## src/rtl/mastermind_round_tracker.sv

```systemverilog
// Round tracker downstream of the mastermind compare stage: counts rounds, keeps a feedback
// history, detects WIN/LOSE and drives review/display values. Optional: MASTERMIND_BEST_SCORE_EN.
module mastermind_round_tracker #(
  parameter int unsigned MAX_GUESSES = 8,
  parameter int unsigned PEGS        = 4
) (
  input  logic       clk,
  input  logic       resetn,
  input  logic       result_valid,
  input  logic [2:0] red_in,
  input  logic [2:0] white_in,
  input  logic       new_game,
  input  logic       review_step,
  output logic [1:0] game_state,
  output logic       guess_lock,
  output logic [3:0] round_count,
  output logic [3:0] disp_round,
  output logic [2:0] disp_red,
  output logic [2:0] disp_white,
  output logic       fb_err,
  output logic [3:0] best_rounds
);

  localparam int unsigned CNT_W   = 4;
  localparam int unsigned FB_W    = 3;
  localparam int unsigned ENTRY_W = 2 * FB_W;
  localparam int unsigned IDX_W   = (MAX_GUESSES > 1) ? $clog2(MAX_GUESSES) : 1;

  typedef enum logic [1:0] {
    ST_PLAY = 2'd0,
    ST_WIN  = 2'd1,
    ST_LOSE = 2'd2
  } state_t;

  state_t               state_q, state_d;
  logic [CNT_W-1:0]     round_q, round_d;
  logic [CNT_W-1:0]     ptr_q, ptr_d;
  logic [CNT_W-1:0]     disp_round_q, disp_round_d;
  logic [FB_W-1:0]      disp_red_q, disp_red_d;
  logic [FB_W-1:0]      disp_white_q, disp_white_d;
  logic                 fb_err_q, fb_err_d;
  logic                 lock_q, lock_d;
  logic [ENTRY_W-1:0]   hist [MAX_GUESSES];
  logic [MAX_GUESSES-1:0] hist_valid;
  logic                 hist_we;
  logic [IDX_W-1:0]     wr_idx;
  logic [CNT_W-1:0]     rev_ptr;
  logic [IDX_W-1:0]     rev_idx;
  logic [ENTRY_W-1:0]   rev_entry;
  logic [CNT_W-1:0]     fb_sum;
  logic                 fb_illegal;
  logic                 enter_win;

  // Feedback legality: sum is computed in 4 bits so 7+7 cannot wrap.
  assign fb_sum     = CNT_W'(red_in) + CNT_W'(white_in);
  assign fb_illegal = (red_in > FB_W'(PEGS)) || (fb_sum > CNT_W'(PEGS));

  // Next review position wraps from the last recorded round back to the first.
  assign rev_ptr   = (ptr_q == round_q - CNT_W'(1)) ? CNT_W'(0) : ptr_q + CNT_W'(1);
  assign rev_idx   = IDX_W'(rev_ptr);
  assign rev_entry = hist_valid[rev_idx] ? hist[rev_idx] : ENTRY_W'(0);
  assign wr_idx    = IDX_W'(round_q);

  always_comb begin
    state_d      = state_q;
    round_d      = round_q;
    ptr_d        = ptr_q;
    disp_round_d = disp_round_q;
    disp_red_d   = disp_red_q;
    disp_white_d = disp_white_q;
    fb_err_d     = fb_err_q;
    lock_d       = lock_q;
    hist_we      = 1'b0;
    enter_win    = 1'b0;

    if (new_game) begin
      state_d      = ST_PLAY;
      round_d      = '0;
      ptr_d        = '0;
      disp_round_d = '0;
      disp_red_d   = '0;
      disp_white_d = '0;
      fb_err_d     = 1'b0;
      lock_d       = 1'b0;
    end else begin
      case (state_q)
        ST_PLAY: begin
          if (result_valid) begin
            hist_we      = 1'b1;
            round_d      = round_q + CNT_W'(1);
            disp_red_d   = red_in;
            disp_white_d = white_in;
            disp_round_d = round_q + CNT_W'(1);
            if (fb_illegal) fb_err_d = 1'b1;
            // Win takes priority over exhausting the budget on the same guess.
            if (!fb_illegal && (red_in == FB_W'(PEGS))) begin
              state_d   = ST_WIN;
              lock_d    = 1'b1;
              ptr_d     = round_q;
              enter_win = 1'b1;
            end else if (round_q + CNT_W'(1) == CNT_W'(MAX_GUESSES)) begin
              state_d = ST_LOSE;
              lock_d  = 1'b1;
              ptr_d   = round_q;
            end
          end
        end
        ST_WIN, ST_LOSE: begin
          if (review_step) begin
            ptr_d        = rev_ptr;
            disp_round_d = rev_ptr + CNT_W'(1);
            disp_red_d   = rev_entry[ENTRY_W-1:FB_W];
            disp_white_d = rev_entry[FB_W-1:0];
          end
        end
        default: begin
          state_d = ST_PLAY;
        end
      endcase
    end
  end

  always_ff @(posedge clk) begin
    if (!resetn) begin
      state_q      <= ST_PLAY;
      round_q      <= '0;
      ptr_q        <= '0;
      disp_round_q <= '0;
      disp_red_q   <= '0;
      disp_white_q <= '0;
      fb_err_q     <= 1'b0;
      lock_q       <= 1'b0;
      hist_valid   <= '0;
    end else begin
      state_q      <= state_d;
      round_q      <= round_d;
      ptr_q        <= ptr_d;
      disp_round_q <= disp_round_d;
      disp_red_q   <= disp_red_d;
      disp_white_q <= disp_white_d;
      fb_err_q     <= fb_err_d;
      lock_q       <= lock_d;
      if (hist_we) hist_valid[wr_idx] <= 1'b1;
    end
  end

  // History storage is not reset; the valid bits gate what is ever displayed.
  always_ff @(posedge clk) begin
    if (resetn && hist_we) hist[wr_idx] <= {red_in, white_in};
  end

`ifdef MASTERMIND_BEST_SCORE_EN
  logic [CNT_W-1:0] best_q, best_d;

  always_comb begin
    best_d = best_q;
    if (enter_win && ((best_q == CNT_W'(0)) || (round_d < best_q))) best_d = round_d;
  end

  always_ff @(posedge clk) begin
    if (!resetn) best_q <= '0;
    else         best_q <= best_d;
  end

  assign best_rounds = best_q;
`else
  logic unused_enter_win;
  assign unused_enter_win = enter_win;
  assign best_rounds      = '0;
`endif

  assign game_state  = 2'(state_q);
  assign guess_lock  = lock_q;
  assign round_count = round_q;
  assign disp_round  = disp_round_q;
  assign disp_red    = disp_red_q;
  assign disp_white  = disp_white_q;
  assign fb_err      = fb_err_q;

endmodule

```

## config.mk

```make
export PLATFORM = ihp-sg13g2
export DESIGN_NAME = mastermind_round_tracker
export DESIGN_NICKNAME = d
export VERILOG_FILES = /design/src/rtl/mastermind_round_tracker.sv
export SDC_FILE = /design/constraint.sdc
export NUM_CORES = 1
export LEC_CHECK = 0
export BUFFER_PORTS_ARGS = -buffer_cell sg13g2_buf_2
export CAP_MARGIN = 10
export CORE_MARGIN = 22
export CORE_UTILIZATION = 45
export CTS_CLUSTER_DIAMETER = 120
export DETAILED_ROUTE_END_ITERATION = 7
export PLACE_DENSITY = 0.67
export SETUP_SLACK_MARGIN = 0.3
export SLEW_MARGIN = 20
export SYNTH_ARGS = -nofsm -noshare
export SYNTH_HDL_FRONTEND = slang
export SYNTH_SLANG_ARGS = --single-unit
```

## constraint.sdc

```tcl
create_clock -name clk -period 1.5 [get_ports clk]
set_input_delay 0.375 -clock clk [delete_from_list [all_inputs] [get_ports clk]]
set_output_delay 0.375 -clock clk [all_outputs]
set_load 0.02 [all_outputs]
```

==> metrics <==
vias roughly 3500; GR Overflow Total 0; most frequent cells in the layout tiehi, dfrbpq_1, buf_1; share of total power in combinational logic under 10%; WL per Instance 26.2 µm; CP max stage delay ~0.20 ns; Final GP Congestion between 0.4 and 0.5; DRT iter0 DRCs 165; Synth Instances 418; Mean Syn Cell Area about 18 µm²; clock power share 31.2%; Hold Crit Class input port to register; most common cell after layout, fill and taps aside tiehi; critical-path cell list xor2_1 > mux2_2 > a21o_2 > buf_1 > buf_8 > nand2_2 > a221oi_1 > a21o_1; max-fanout violation count 1; period utilization 90.8%; row cnt 34; Rel. slew slack between 80% and 90%; Post-DP Area between 8000 and 9000 µm²; total track usage under 10%; Max-Cap Viols 0; fmax 0.734 GHz; Setup Viol. Count Final 0; WP data required between 1.5 and 2 ns; Tap Cells 0; #FFs+latches synth just under 80; Ys Warns 1; CTS Root Cell buf_4; clk slew on worst S/H paths about 0.04 ns; DRT Pass-1 Iters 4; top post-synthesis cells by area dfrbpq_1, mux2_1, nand2_1; clk buf depth 2; Residual DRC 0; actual slew at the worst max-slew pin 0.298 ns; Arr. time, crit path between 1.5 and 2 ns; Metal3 wire len about 6700 µm; worst reg2reg path startpoint round_count[3]$_SDFFE_PP0P_; unrepaired setup endpoints after global routing yes; global-route wire length before repair ~24000 µm; Leak between 500 and 600 nW; die area between 30000 and 40000 µm²; Slew Viols, Final 0; Finished Cell Area approximately 9500 µm²; Routed Antenna Nets 0; CTS tree built; TritonCTS buffer count 17; I/O pin count 33; Critical-path top delay cell dfrbpq_2; Setup TNS 0 ns; Hold Crit Depth 3; minimum clock period 1.36 ns; DRT Metal2 WL roughly 8100 µm; Pwr Density between 500 and 600 nW/µm²; internal power about 4.0 mW; starting density of the core 46.1%; top-area cell type share of the netlist area roughly half; CP Capture Type register; Worst setup SP type register; Sw Ratio 16.7%; H-tree depth 4; vias in the first global route about 3400; min-delay src result_valid; Post-Syn Area between 7000 and 8000 µm²; Avg Vias per Cell 5.78; Final Routed Wirelength about 16000 µm; Die X around 180 µm; CTS Sinks 78; Net Sw Power approximately 0.80 mW; sequential power share 62.4%; CTS Hold Bufs 0; Worst Skew about 0.0032 ns; sequential share of the synthesized area 49.4%; Layout area overhead 23.0%; worst r2r dst disp_white[0]$_SDFFE_PP0P_; initial antenna violation count 0; layout cell share with drive strength beyond 1 ~17%; failing checks max-fanout violations; PortBufs 28; hpwl dp approximately 12000 µm; crit path kind register to register; CORE AREA approximately 17000 µm²; hold path endpoint game_state[0]$_SDFFE_PP0P_; largest area contributor in the netlist dfrbpq_1; clock latency on the worst-skew pair about 0.34 ns; status finished with violations; Netlist cell types 36; ys flop type dfrbpq_1; WL Metal4 832 µm; Antenna diodes 0; FF-to-FF setup slack around 0.14 ns; final net count ~600; die span in y around 180 µm; R2R cell count 8; Crit Path Max Fanout 6; Peak VDD IR 11600 µV; endpoints failing hold 0; pin count of the biggest net entering global routing 17
-- power by group through the flow --
stage	Combinational, mW	Clock (mW)	Sequential (mW)
CTS	0.294	1.52	2.99
global placement	0.281	0	3.02
detailed placement	0.285	0	3.02
floorplan	0.218	0	3.00
global route	0.339	1.60	2.99
finish	0.310	1.49	2.99
-- layer usage --
layer	share of wire (%)	vias to the layer above	global-route usage, %
Metal1	-	1787	-
Metal2	52	1551	17.8
Metal3	43	119	10.5
Metal4	5.3	2	0.252
Metal5	0.083	-	0
-- cell usage after synthesis, types with 5 or more instances --
master	number
a221oi_1	7
nand2b_1	5
a21oi_1	22
nor2_1	21
and2_1	12
buf_4	5
dfrbpq_1	78
inv_1	8
nand2_2	6
buf_2	11
nand3_1	9
a21o_1	7
mux4_1	7
buf_1	21
nand2_1	43
and3_1	6
mux2_1	54
xor2_1	5
o21ai_1	32
xnor2_1	8
a22oi_1	13
nor2b_1	9
nor3_1	10
-- cell type report --
type | instances | area (µm²)
repair buffers | 107 | 1010
multi-input cells | 290 | 3510
clock inverters | 2 | 10.9
tie cells | 82 | 595
clock buffers | 30 | 486
fillers | 902 | 7270
flip-flops and latches | 78 | 3830
inverters | 9 | 50.8
-- cells by family after synthesis --
family / after synthesis / share of synthesized area [%]
simple gates: 132 / 15.1
compound gates: 83 / 11.0
flops: 78 / 49.4
mux: 62 / 16.4
buf+inv: 48 / 5.47
xor+xnor: 13 / 2.44
other cells: 2 / 0.188
-- worst max-delay path, delay by kind of cell (launching register included) --
kind | cells | cell delay, ns
compound gates | 3 | 0.47
flops | 1 | 0.20
buf+inv | 2 | 0.18
xor+xnor | 1 | 0.16
mux | 1 | 0.16
simple gates | 1 | 0.09
-- worst max-delay path by stage --
stage                                start                         end  slack (ns)  depth (start not counted)
6_report       round_count[3]$_SDFFE_PP0P_  disp_white[0]$_SDFFE_PP0P_        0.14                          8
5_1_grt        round_count[3]$_SDFFE_PP0P_  disp_white[1]$_SDFFE_PP0P_        0.05                          7
4_1_cts        round_count[3]$_SDFFE_PP0P_    disp_red[1]$_SDFFE_PP0P_        0.16                          7
3_5_place_dp                      new_game        hist[7][3]$_DFFE_PP_        0.01                          5
3_3_place_gp                      new_game        hist[7][1]$_DFFE_PP_        0.01                          5
2_1_floorplan                       resetn        hist[7][4]$_DFFE_PP_        0.14                          7
-- sequential cells by signal, indices dropped and copies added, names as in the netlist --
signal,count
ptr_q,4
fb_err,1
hist,48
round_count,4
disp_round,4
guess_lock,1
hist_valid,8
disp_red,3
disp_white,3
game_state,2
-- per-stage QoR --
stage,util [%],cells,worst slack (ns),power [mW],hold slack [ns]
after global placement,51.3,538,0.00991,3.30,0.276
after global routing,56.7,598,0.0517,4.93,0.250
final,56.7,598,0.138,4.79,0.253
after floorplan,-,498,0.141,3.22,0.266
after CTS,55.8,589,0.162,4.80,0.236
after detailed placement,51.4,539,0.00973,3.30,0.284
-- repair_timing --
| action | in CTS | in global routing |
|---|---|---|
| setup endpoints to repair | 53 | 50 |
| pin swaps | 12 | 15 |
| setup buffers | 18 | 9 |
| gates resized for setup | 21 | 11 |
(Power assumes the default switching activity.)
